## src/rtl/uart_tx_fifo.sv

```systemverilog
// UART transmitter with a small input FIFO.
// Accepts words on a valid/ready stream, queues them, and serialises each as
// start + DATA_BITS (LSB first) + optional parity + STOP_BITS on an idle-high line.
module uart_tx_fifo #(
  parameter int CLK_FREQ   = 100_000_000,
  parameter int BAUD_RATE  = 9_600,
  parameter int DATA_BITS  = 8,
  parameter int PARITY     = 0,
  parameter int STOP_BITS  = 1,
  parameter int FIFO_DEPTH = 4
) (
  input  logic                 clk,
  input  logic                 rst,
  input  logic [DATA_BITS-1:0] in_data,
  input  logic                 in_valid,
  output logic                 in_ready,
  output logic                 tx,
  output logic                 busy
);

  localparam int BAUD_DIV = CLK_FREQ / BAUD_RATE;
  localparam int CNT_W    = (BAUD_DIV > 1) ? $clog2(BAUD_DIV) : 1;
  localparam int PTR_W    = $clog2(FIFO_DEPTH);

  localparam logic [2:0] S_IDLE  = 3'd0;
  localparam logic [2:0] S_START = 3'd1;
  localparam logic [2:0] S_DATA  = 3'd2;
  localparam logic [2:0] S_PAR   = 3'd3;
  localparam logic [2:0] S_STOP  = 3'd4;

  // Parity cell value: even parity is the XOR of the data bits, odd is its inverse.
  function automatic logic parity_of(input logic [DATA_BITS-1:0] d);
    parity_of = (^d) ^ (PARITY == 2);
  endfunction

  logic [DATA_BITS-1:0] mem [FIFO_DEPTH];
  logic [PTR_W-1:0]     wr_ptr;
  logic [PTR_W-1:0]     rd_ptr;
  logic [PTR_W:0]       count;
  logic                 full;
  logic                 empty;
  logic                 push;
  logic                 pop;

  logic [2:0]           state;
  logic [CNT_W-1:0]     baud_cnt;
  logic [2:0]           bit_idx;
  logic [DATA_BITS-1:0] shift;
  logic                 par_bit;
  logic                 baud_wrap;
  logic                 last_stop;

  assign full      = (count == (PTR_W+1)'(FIFO_DEPTH));
  assign empty     = (count == '0);
  assign in_ready  = !full;
  assign push      = in_valid && !full;
  assign baud_wrap = (baud_cnt == CNT_W'(BAUD_DIV - 1));
  assign last_stop = (bit_idx == 3'(STOP_BITS - 1));
  // A word leaves the FIFO when idle, or at the end of the last stop cell so
  // the next start cell follows with no idle gap.
  assign pop       = !empty && ((state == S_IDLE) ||
                                (state == S_STOP && baud_wrap && last_stop));
  assign busy      = (state != S_IDLE) || !empty;

  // FIFO storage: data only, discarded logically by the pointer reset.
  always_ff @(posedge clk) begin
    if (push) mem[wr_ptr] <= in_data;
  end

  // FIFO pointers and occupancy; simultaneous push and pop leave count unchanged.
  always_ff @(posedge clk or posedge rst) begin
    if (rst) begin
      wr_ptr <= '0;
      rd_ptr <= '0;
      count  <= '0;
    end else begin
      if (push) wr_ptr <= wr_ptr + PTR_W'(1);
      if (pop)  rd_ptr <= rd_ptr + PTR_W'(1);
      case ({push, pop})
        2'b10:   count <= count + (PTR_W+1)'(1);
        2'b01:   count <= count - (PTR_W+1)'(1);
        default: count <= count;
      endcase
    end
  end

  // Shift register and latched parity for the frame being sent.
  always_ff @(posedge clk) begin
    if (pop) begin
      shift   <= mem[rd_ptr];
      par_bit <= parity_of(mem[rd_ptr]);
    end else if (state == S_DATA && baud_wrap) begin
      shift   <= shift >> 1;
    end
  end

  // Frame sequencer; tx is registered so the line never glitches.
  always_ff @(posedge clk or posedge rst) begin
    if (rst) begin
      state    <= S_IDLE;
      baud_cnt <= '0;
      bit_idx  <= '0;
      tx       <= 1'b1;
    end else begin
      case (state)
        S_IDLE: begin
          tx <= 1'b1;
          if (!empty) begin
            state    <= S_START;
            tx       <= 1'b0;
            baud_cnt <= '0;
            bit_idx  <= '0;
          end
        end
        S_START: begin
          if (baud_wrap) begin
            baud_cnt <= '0;
            state    <= S_DATA;
            tx       <= shift[0];
          end else begin
            baud_cnt <= baud_cnt + CNT_W'(1);
          end
        end
        S_DATA: begin
          if (baud_wrap) begin
            baud_cnt <= '0;
            if (bit_idx == 3'(DATA_BITS - 1)) begin
              bit_idx <= '0;
              if (PARITY != 0) begin
                state <= S_PAR;
                tx    <= par_bit;
              end else begin
                state <= S_STOP;
                tx    <= 1'b1;
              end
            end else begin
              bit_idx <= bit_idx + 3'd1;
              tx      <= shift[1];
            end
          end else begin
            baud_cnt <= baud_cnt + CNT_W'(1);
          end
        end
        S_PAR: begin
          if (baud_wrap) begin
            baud_cnt <= '0;
            state    <= S_STOP;
            tx       <= 1'b1;
          end else begin
            baud_cnt <= baud_cnt + CNT_W'(1);
          end
        end
        S_STOP: begin
          if (baud_wrap) begin
            baud_cnt <= '0;
            if (last_stop) begin
              bit_idx <= '0;
              if (!empty) begin
                state <= S_START;
                tx    <= 1'b0;
              end else begin
                state <= S_IDLE;
                tx    <= 1'b1;
              end
            end else begin
              bit_idx <= bit_idx + 3'd1;
            end
          end else begin
            baud_cnt <= baud_cnt + CNT_W'(1);
          end
        end
        default: begin
          state <= S_IDLE;
          tx    <= 1'b1;
        end
      endcase
    end
  end

endmodule

```

## config.mk

```make
export PLATFORM = asap7
export DESIGN_NAME = uart_tx_fifo
export DESIGN_NICKNAME = d
export VERILOG_FILES = /design/src/rtl/uart_tx_fifo.sv
export SDC_FILE = /design/constraint.sdc
export NUM_CORES = 1
export LEC_CHECK = 0
export BUFFER_PORTS_ARGS = -buffer_cell BUFx2_ASAP7_75t_R
export CAP_MARGIN = 20
export CORE_AREA = 0.5 0.5 11.5 11.7
export CORNER = BC
export DETAILED_ROUTE_END_ITERATION = 10
export DIE_AREA = 0 0 12 12.2
export SYNTH_ARGS = -nofsm -noshare
export SYNTH_HDL_FRONTEND = slang
export SYNTH_SLANG_ARGS = --single-unit
```

## constraint.sdc

```tcl
# times in ps, capacitances in fF
create_clock -name clk -period 380 [get_ports clk]
set_clock_uncertainty 20 [all_clocks]
set_input_delay 38 -clock clk [delete_from_list [all_inputs] [get_ports clk]]
set_output_delay 38 -clock clk [all_outputs]
set_load 1 [all_outputs]
```

==> out/metrics.cfg, run 1 <==
[yosys]
synthArstFlopShare_pct = 41.18
yosysWarnings = 1
synth_top_area_share_pct = 23.22
synth_cells = 372
synth_seq_cells = 68
syn_area_um2 = 50.23
ys_seq_area_share_pct = 44.35
avgSynthCellArea_um2 = 0.1350
synthTopCellsByArea = DFFHQNx1 23%, DFFASRHQNx1 21%, AO21x1 9.6%
yosys.area.top_type = DFFHQNx1
synth.distinct_cells = 32
synthFlopType = DFFHQNx1

[placed_design]
hpwl_um = 559.5
gp_congestion = 0.5140
portBuffers = 13
dpl-instance-area_um2 = 53.16
pre_cts_ws_ps = 100.6

[global_route]
globalRouteOverflowTotal = 0
grt_usage_pct = 7.109
grt_pass1_wl_mm = 1.356
grt_max_degree = 29
grt_pass1_vias = 3036

[detailed_routing]
route.vias.total = 3277
first_pass_iters = 2
viasPerCell = 6.451
routed_wl_um = 804
wl_m2_um = 337
highest_layer = M5
wl_m3_um = 413
drt_iter0_markers = 58
drc = 0
drt.antenna.violating_nets = 0
avgRoutedWirePerCell_um = 1.583
dr_wl_m4_um = 41

[die]
die_y_um = 12.20
dieWidth_um = 12
core_area_um2 = 120.8
ioPinCount = 14
dieArea_um2 = 146.4
fp-row-count = 41
initial_core_util_pct = 41.60

[critical_path]
cp_max_fo = 11
end_kind = register
cp-start-kind = register
critPathKind = reg2reg
reg2reg_from = state[2]
crit_required_ps = 393
cp.arrival_ps = 293
worstSetupStartpoint = state[2]

[clock_tree]
htree_levels = 3
clk_latency_ps = 46
tritoncts = done
cts_buffers = 9
clk_pin_slew_ps = 17
cts_root_buffer = BUFx4
max-clock-path-buffers = 2
cts_setup_buffers = 0
cts_num_sinks = 68

[power]
pwr_density_cell_nw_per_um2 = 15850
ir_drop_mv = 4.733
total_power_uw = 893.0
power.leakage_uw = 0.03234

[timing]
setup_viol = 0
worstMarginPinSlew_ps = 180.5
layout_worst_path_cycle_share_pct = 73.66
min_period_ps = 279.9
fin_setup_tns_ps = 0
hold_viol_final = 0
grt_setup_unrepaired = false
clock.fmax_mhz = 3572
fin_ws_ps = 100.1
finalMaxSlewViolations = 0
relSlewSlack_pct = 43.60

[layout]
num-nets-final = 432
antenna_cells = 0
final.fill_count = 635
drive_above_1_share_pct = 28.40
final_cell_mix = 55 x AO21x1, 40 x DFFHQNx1, 39 x NOR2x1
syn_to_final_growth_pct = 12.16
postLayoutCellArea_um2 = 56.34
layout_commonest_cell = AO21x1

[run]
cap_violations = 0

[hold_path]
hp-start = in_data[3]
hold_path.class = in2reg

[status]
status = complete, no violations

[critical path, cell delays in order (launching register included)]
cell,delay (ps)
DFFASRHQNx1,69
AND3x1,30
AO21x1,36
OR4x1,43
OR3x1,27
XOR2x2,26
AND2x2,14
[stage by stage]
step | hold WS [ps] | instances | utilization (%)
6_report | 11.15 | 508 | 46.66
5_1_grt | 9.087 | 508 | 46.66
4_1_cts | 0.3063 | 506 | 46.53
3_5_place_dp | 20.53 | 474 | 44.02
3_3_place_gp | 20.38 | 474 | 44.02
2_1_floorplan | 16.71 | 399 | -
[metal layers]
layer | GRT usage (%) | vias to the layer above
M4 | 2.008 | 18
M3 | 14.37 | 121
M1 | - | 1322
M5 | 2.133 | 0
M6 | 0 | 0
M2 | 16.31 | 1816
M7 | 0 | -
[report_power, final]
part | leakage [uW] | switching (uW) | internal (uW)
registers | 0.00896 | 62.9 | 368
clock network | 0.00151 | 97.3 | 113
logic | 0.0219 | 108 | 144
[final timing paths]
| kind | endpoint | slack [ps] | cells past startpoint |
|---|---|---|---|
| max | baud_cnt[13] | 100 | 6 |
| max in group asynchronous | tx | 261 | 2 |
| min in group asynchronous | baud_cnt[10] | 17 | 2 |
| min reg2reg | shift[0] | 21 | 1 |
| max reg2reg | baud_cnt[13] | 100 | 6 |
| min | mem[2][3] | 11 | 4 |
[area by class of cell]
class	count	area [um^2]	area share, %
well taps	82	2.391	4.244
clock buffers	13	1.648	2.924
flip-flops and latches	68	22.28	39.54
tie cells	28	1.225	2.174
inverters	33	1.443	2.562
repair buffers	32	2.347	4.167
clock inverters	3	0.2187	0.3882
multi-input cells	249	24.79	44.00
[sequential cells by signal (all words and copies together) (netlist names)]
signal    count
baud_cnt     14
bit_idx       3
count         3
mem          32
rd_ptr        2
shift         8
state         3
tx            1
wr_ptr        2
[cells in the mapped netlist (4+ instances only)]
cell / count
BUFx2: 19
NOR2x1: 39
AO21x1: 55
OA211x2: 17
OR2x2: 5
XNOR2x2: 4
OAI21x1: 13
AND3x1: 15
INVx1: 33
AOI21x1: 8
AND2x2: 24
DFFHQNx1: 40
DFFASRHQNx1: 28
OR3x1: 12
OA21x2: 9
XOR2x2: 6
NAND2x1: 20
[kinds of logic (layout without fill, tap and decap cells)]
logic type             Yosys count  in the layout  share of synthesized area (%)
flip-flops                      68             68                          44.35
AO/OA/AOI/OAI                  108            108                          22.24
other                            1             28                        0.08708
AND/OR/NAND/NOR                131            131                          23.92
buffers and inverters           54             81                          6.212
XOR/XNOR                        10             10                          3.193
[timing repair]
item | 4_1_cts | 5_1_grt
hold buffers | 16 | 2
resized for setup | 0 | 0
endpoints found under the hold margin | 32 | 3
Note: power is estimated with default switching activity, not from simulation.
==> inputs of run 2 (changes only) <==
--- a/config.mk
+++ b/config.mk
@@ -5,12 +5,13 @@
 export SDC_FILE = /design/constraint.sdc
 export NUM_CORES = 1
 export LEC_CHECK = 0
+export ABC_AREA = 1
 export BUFFER_PORTS_ARGS = -buffer_cell BUFx2_ASAP7_75t_R
 export CAP_MARGIN = 20
-export CORE_AREA = 0.5 0.5 11.5 11.7
+export CORE_AREA = 0.5 0.5 11.9 12.1
 export CORNER = BC
 export DETAILED_ROUTE_END_ITERATION = 10
-export DIE_AREA = 0 0 12 12.2
+export DIE_AREA = 0 0 12.4 12.6
 export SYNTH_ARGS = -nofsm -noshare
 export SYNTH_HDL_FRONTEND = slang
 export SYNTH_SLANG_ARGS = --single-unit
==> constraint.sdc (replaced) <==
# times in ps, capacitances in fF
create_clock -name clk -period 239 [get_ports clk]
set_clock_uncertainty 20 [all_clocks]
set_input_delay 23.9 -clock clk [delete_from_list [all_inputs] [get_ports clk]]
set_output_delay 23.9 -clock clk [all_outputs]
set_load 1 [all_outputs]
==> run 2 against run 1 <==
  * First-iteration DRC count fell by 64%
  * Core utilization rose by 4.6 points
  * Non-clock buffer count rose by 54
  * Critical endpoint is now count[0]
  * Largest power group unchanged
==> out/metrics.cfg, run 2 <==
[timing]
setup_viol = 0  ; unchanged
min_period_ps = 230.2  ; -49.76 ps
relSlewSlack_pct = 69.42  ; +26 points
finalMaxSlewViolations = 0  ; unchanged
worstMarginPinSlew_ps = 97.87  ; -82.61 ps
grt_setup_unrepaired = false
hold_viol_final = 0  ; unchanged
clock.fmax_mhz = 4345  ; +22%
layout_worst_path_cycle_share_pct = 96.30  ; +23 points
fin_setup_tns_ps = 0  ; unchanged

[layout]
reg_top3 = mem (32), baud_cnt (14), shift (8)
num-nets-final = 530  ; +23%
layout_commonest_cell = BUFx2
final_cell_mix = 50 x BUFx2, 49 x NAND2x1, 48 x NOR2x1
largest-register = mem
largest_reg_flops = 32  ; unchanged
drive_above_1_share_pct = 35.69  ; +7.3 points
fin_cells = 608  ; +20%
syn_to_final_growth_pct = 21.39
antenna_cells = 0  ; unchanged

[die]
dieWidth_um = 12.40  ; +3.3%
dieArea_um2 = 156.2  ; +6.7%
ioPinCount = 14  ; unchanged
die_y_um = 12.60  ; +3.3%
fp-row-count = 42  ; +2.4%
initial_core_util_pct = 42.24  ; +0.65 points
core_area_um2 = 128.6  ; +6.5%

[critical_path]
end_kind = register
cpLargestDelayFamily = flip-flops
critPathKind = reg2reg
max_stage_delay_ps = 55  ; -13 ps
cp-start-kind = register
critPathSlowestCell = DFFASRHQNx1
timing.critical_path.buf_inv = 3  ; +3
cp_max_fo = 4  ; -7
path_cells = NAND2x2, BUFx3, INVx1, NAND3x1, INVx1, NAND2x2, XOR2x2, XOR2x2
cp.arrival_ps = 244  ; -49 ps
crit_required_ps = 253  ; -140 ps

[placed_design]
portBuffers = 13  ; unchanged
gp_congestion = 0.5071  ; -1.3%
hpwl_um = 663.3  ; +19%
dp_cells = 545  ; +15%

[hold_path]
hold_path.class = in2reg

[detailed_routing]
drt_iter0_markers = 21  ; -64%
viasPerCell = 6.066  ; -6.0%
avgRoutedWirePerCell_um = 1.576  ; -0.44%
routed_wl_um = 958  ; +19%
first_pass_iters = 3  ; +1
drc = 0  ; unchanged
drt.antenna.violating_nets = 0  ; unchanged
route.vias.total = 3688  ; +13%

[clock_tree]
clk_latency_ps = 47  ; about the same
tritoncts = done
clk_pin_slew_ps = 18  ; about the same
cts_num_sinks = 68  ; unchanged
htree_levels = 3  ; unchanged
cts_buffers = 9  ; unchanged
cts_root_buffer = BUFx4
max-clock-path-buffers = 2  ; unchanged

[yosys]
synth_cells = 406  ; +9.1%
synth_seq_cells = 68  ; unchanged
synth_common_cells = 49 x NAND2x1, 48 x NOR2x1, 45 x INVx1, 40 x AO21x1, 40 x DFFHQNx1
synthArstFlopShare_pct = 41.18  ; unchanged
synthTopCellsByArea = DFFHQNx1 21%, DFFASRHQNx1 20%, NAND2x1 7.9%
yosys.area.top_type = DFFHQNx1
synthFlopType = DFFHQNx1
ys_seq_area_share_pct = 41.01  ; -3.3 points
synth_most_common_cell = NAND2x1
synth_top_area_share_pct = 21.47  ; -1.8 points
syn_area_um2 = 54.33  ; +8.2%
avgSynthCellArea_um2 = 0.1338  ; -0.90%
synth.distinct_cells = 35  ; +9.4%
yosysWarnings = 1  ; unchanged

[global_route]
grt_pass1_wl_mm = 1.599  ; +18%
grt_pass1_vias = 3575  ; +18%
m3_usage_pct = 16.32  ; +2.0 points
grt_busiest_layer = M2
grt_usage_pct = 8.048  ; +0.94 points
grt_use_m2_pct = 18.44  ; +2.1 points
grt_max_degree = 18  ; -38%
grt_use_m4_pct = 1.764  ; -0.24 points
globalRouteOverflowTotal = 0  ; unchanged

[run]
cap_violations = 0  ; unchanged

[power]
ir_drop_mv = 6.416  ; +36%
pwr_density_cell_nw_per_um2 = 24850  ; +57%
power.leakage_uw = 0.04132  ; +28%

[status]
status = complete, no violations

[run 2: routing by layer]
metal / routed length (um) / part of all wire, % / up-vias
M7: 0 / 0 / -
M3: 501 / 52 / 86
M6: 0 / 0 / 0
M1: - / - / 1522
M2: 399 / 42 / 2061
M4: 36 / 3.8 / 19
M5: 21 / 2.2 / 0
[run 2: cell families (layout without fill, tap and decap cells)]
logic type | after synthesis | in the layout | share of synthesized area (%)
xor+xnor | 7 | 7 | 2.067
flops | 68 | 68 | 41.01
other cells | 1 | 28 | 0.08052
compound gates | 117 | 117 | 22.41
simple gates | 153 | 154 | 27.80
buf+inv | 60 | 150 | 6.629
[run 2: power breakdown]
| group | internal [uW] | leakage [uW] | switching, uW |
|---|---|---|---|
| Clock | 237 | 0.00201 | 167 |
| Sequential | 583 | 0.00887 | 79.7 |
| Combinational | 305 | 0.0304 | 268 |
[run 2: worst reg2reg max path, delay by kind of cell (launching register included)]
family                 cells  stage delay (ps)
flip-flops                 1               55
XOR/XNOR                   2               52
AND/OR/NAND/NOR            3               47
buffers and inverters      3               43
[run 2: path summary, 6_finish.rpt]
kind	from	to	slack, ps	depth (start not counted)
max reg2reg	state[1]	count[0]	9	8
min	in_valid	wr_ptr[0]	3	4
min in group asynchronous	rst	baud_cnt[0]	5	5
max	state[1]	count[0]	9	8
min reg2reg	shift[1]	shift[1]	15	1
max in group asynchronous	rst	wr_ptr[0]	143	6
[run 2: metrics by stage]
stage	hold WS [ps]	total power [uW]	setup WS, ps	area [um^2]	util (%)
4_1_cts	2.068	1635	2.232	65.20	50.70
3_5_place_dp	15.05	1192	12.14	59.94	46.61
6_report	3.301	1639	8.841	65.95	51.28
5_1_grt	0.7284	1695	0.4245	65.95	51.28
3_3_place_gp	14.69	1189	14.80	59.94	46.61
2_1_floorplan	7.480	1145	12.15	55.51	-
[run 2: final cells by class]
class	count	area, um^2
fill	721	62.65
sequential	68	22.28
clock buffer	13	2.056
timing repair buffer	86	6.823
tap	84	2.449
inverter	48	2.318
clock inverter	3	0.2479
tie	28	1.225
multi-input combinational	278	28.55
[run 2: timing repair]
item,CTS,global route
setup endpoints to repair,1,8
endpoints found under the hold margin,48,0
pin swaps,1,2
gates cloned,0,1
hold buffers,37,0
setup buffers,2,7
gates resized for setup,3,2
==> inputs of run 3 (changes only) <==
--- a/config.mk
+++ b/config.mk
@@ -10,6 +10,7 @@
 export CAP_MARGIN = 20
 export CORE_AREA = 0.5 0.5 11.9 12.1
 export CORNER = BC
+export CTS_BUF_LIST = BUFx8_ASAP7_75t_R
 export DETAILED_ROUTE_END_ITERATION = 10
 export DIE_AREA = 0 0 12.4 12.6
 export SYNTH_ARGS = -nofsm -noshare
==> run 3 against run 2 <==
  * Worst hold slack gained 1.1 ps
  * First-iteration DRC count grew 52%
  * Flip-flop and latch count is the same
  * Power shrank 5.7%
  * Combinational power shrank 8.7%
  * Via count shrank 3.4%
  * Final area shrank 2.9%
  * Non-clock buffer count shrank 20
  * Worst setup slack gained 1.1 ps
  * Die area is the same
  * Highest routed layer unchanged
  * Cell count shrank 3.5%
  * Sequential share of layout area grew 1.0 points
==> out/metrics.cfg, run 3 (synthesis results as in run 2) <==
[status]
status = complete, no violations

[layout]
utilization_pct = 49.80  ; -1.5 points
largest_reg_flops = 32  ; unchanged
seq_area_um2 = 22.28  ; unchanged
antenna_cells = 0  ; unchanged
layout_commonest_cell = NAND2x1
postLayoutCellArea_um2 = 64.04  ; -2.9%
final_cell_mix = 49 x NAND2x1, 48 x NOR2x1, 42 x INVx1
largest-register = mem
final.fill_count = 720  ; -0.14%
num-nets-final = 509  ; -4.0%
drive_above_1_share_pct = 33.00  ; -2.7 points
multi_input_area_um2 = 28.40  ; -0.51%
syn_to_final_growth_pct = 17.87
reg_top3 = mem (32), baud_cnt (14), shift (8)

[critical_path]
critPathKind = reg2reg
rr_worst_depth = 8  ; unchanged
reg2reg_from = state[1]
cp_max_fo = 4  ; unchanged
worstSetupStartpoint = state[1]
crit_required_ps = 246  ; -7 ps
r2r_slack_ps = 10  ; about the same
r2r_end = count[0]
cp-start-kind = register
cp.arrival_ps = 236  ; -8 ps
end_kind = register

[detailed_routing]
drc = 0  ; unchanged
first_pass_iters = 3  ; unchanged
drt_iter0_markers = 32  ; +52%
routed_wl_um = 910  ; -5.0%
route.vias.total = 3564  ; -3.4%
drt.antenna.violating_nets = 0  ; unchanged
avgRoutedWirePerCell_um = 1.550  ; -1.6%
viasPerCell = 6.072  ; about the same

[placed_design]
hpwl_um = 663.3  ; unchanged
dpl-instance-area_um2 = 59.94  ; unchanged
gp_congestion = 0.5071  ; unchanged
portBuffers = 13  ; unchanged
pre_cts_ws_ps = 12.14  ; unchanged

[timing]
min_period_ps = 229.1  ; -1.077 ps
setup_viol = 0  ; unchanged
relSlewSlack_pct = 69.19  ; -0.22 points
clock.fmax_mhz = 4365  ; +0.47%
grt_setup_unrepaired = false
layout_worst_path_cycle_share_pct = 95.85  ; -0.45 points
fin_setup_tns_ps = 0  ; unchanged
hold_viol_final = 0  ; unchanged
fin_ws_ps = 9.918  ; +1.077 ps
worstMarginPinSlew_ps = 98.58  ; +0.7149 ps
finalMaxSlewViolations = 0  ; unchanged

[die]
fp-row-count = 42  ; unchanged
ioPinCount = 14  ; unchanged
dieWidth_um = 12.40  ; unchanged
core_area_um2 = 128.6  ; unchanged
die_y_um = 12.60  ; unchanged
initial_core_util_pct = 42.24  ; unchanged
dieArea_um2 = 156.2  ; unchanged

[run]
cap_violations = 0  ; unchanged

[hold_path]
min_to = mem[3][5]
hold_path.class = in2reg
whs_path_depth = 4  ; unchanged
hp-start = in_data[5]

[global_route]
grt_usage_pct = 7.870  ; -0.18 points
globalRouteOverflowTotal = 0  ; unchanged
grt_pass1_wl_mm = 1.565  ; -2.1%
grt_pass1_vias = 3474  ; -2.8%
grt_max_degree = 18  ; unchanged

[clock_tree]
max-clock-path-buffers = 2  ; unchanged
cts_num_sinks = 68  ; unchanged
clk_pin_slew_ps = 12  ; -6 ps
tritoncts = done
cts_buffers = 9  ; unchanged
htree_levels = 3  ; unchanged
cts_root_buffer = BUFx8
clk_latency_ps = 40  ; -7 ps

[power]
ir_drop_mv = 6.020  ; -6.2%
pwr_density_cell_nw_per_um2 = 24140  ; -2.9%
power.leakage_uw = 0.03973  ; -3.8%

run 3: through the flow:
step,cells,power [uW],hold WS [ps]
floorplan,433,1145,7.480
global placement,545,1189,14.69
detailed placement,545,1192,15.05
CTS,584,1555,2.802
global route,587,1601,3.330
finish,587,1546,4.361
run 3: what timing repair did:
action,in CTS,in global routing
endpoints found under the setup margin,1,5
setup buffers,2,3
gates resized for setup,0,3
pin swaps,1,1
hold endpoints to repair,46,0
hold buffers,21,0
run 3: layout make-up:
| cell class | instances | share of cell area, % |
|---|---|---|
| repair buffers | 66 | 8.242 |
| flip-flops and latches | 68 | 34.79 |
| well taps | 84 | 3.825 |
| inverters | 48 | 3.620 |
| multi-input cells | 277 | 44.35 |
| clock inverters | 7 | 0.7969 |
| tie cells | 28 | 1.913 |
| clock buffers | 9 | 2.459 |
run 3: worst max-delay path, cell delays in order (launching register included):
cell and delay, ps:
DFFASRHQNx1 54, NAND2x2 14, BUFx3 16, INVx1 9, NAND3x1 18, INVx1 17
NAND2x2 14, XOR2x2 27, XOR2x2 24
run 3: worst max-delay path by stage:
stage and end:
2_1_floorplan count[0], 3_3_place_gp shift[0], 3_5_place_dp shift[0], 4_1_cts busy
5_1_grt baud_cnt[13], 6_report count[0]
run 3: report_power, final:
group / internal, uW / total [uW] / switching (uW)
sequential: 585 / 665 / 79.6
combinational: 273 / 523 / 251
clock: 184 / 357 / 174
total: 1040 / 1550 / 504
run 3: routing by layer:
layer  wire (um)  global-route usage, %  up-vias
M1             -                      -     1479
M2           385                  18.39     1981
M3           468                  15.70       83
M4            36                  1.790       21
M5            19                  2.590        0
M6             0                      0        0
M7             0                      0        -
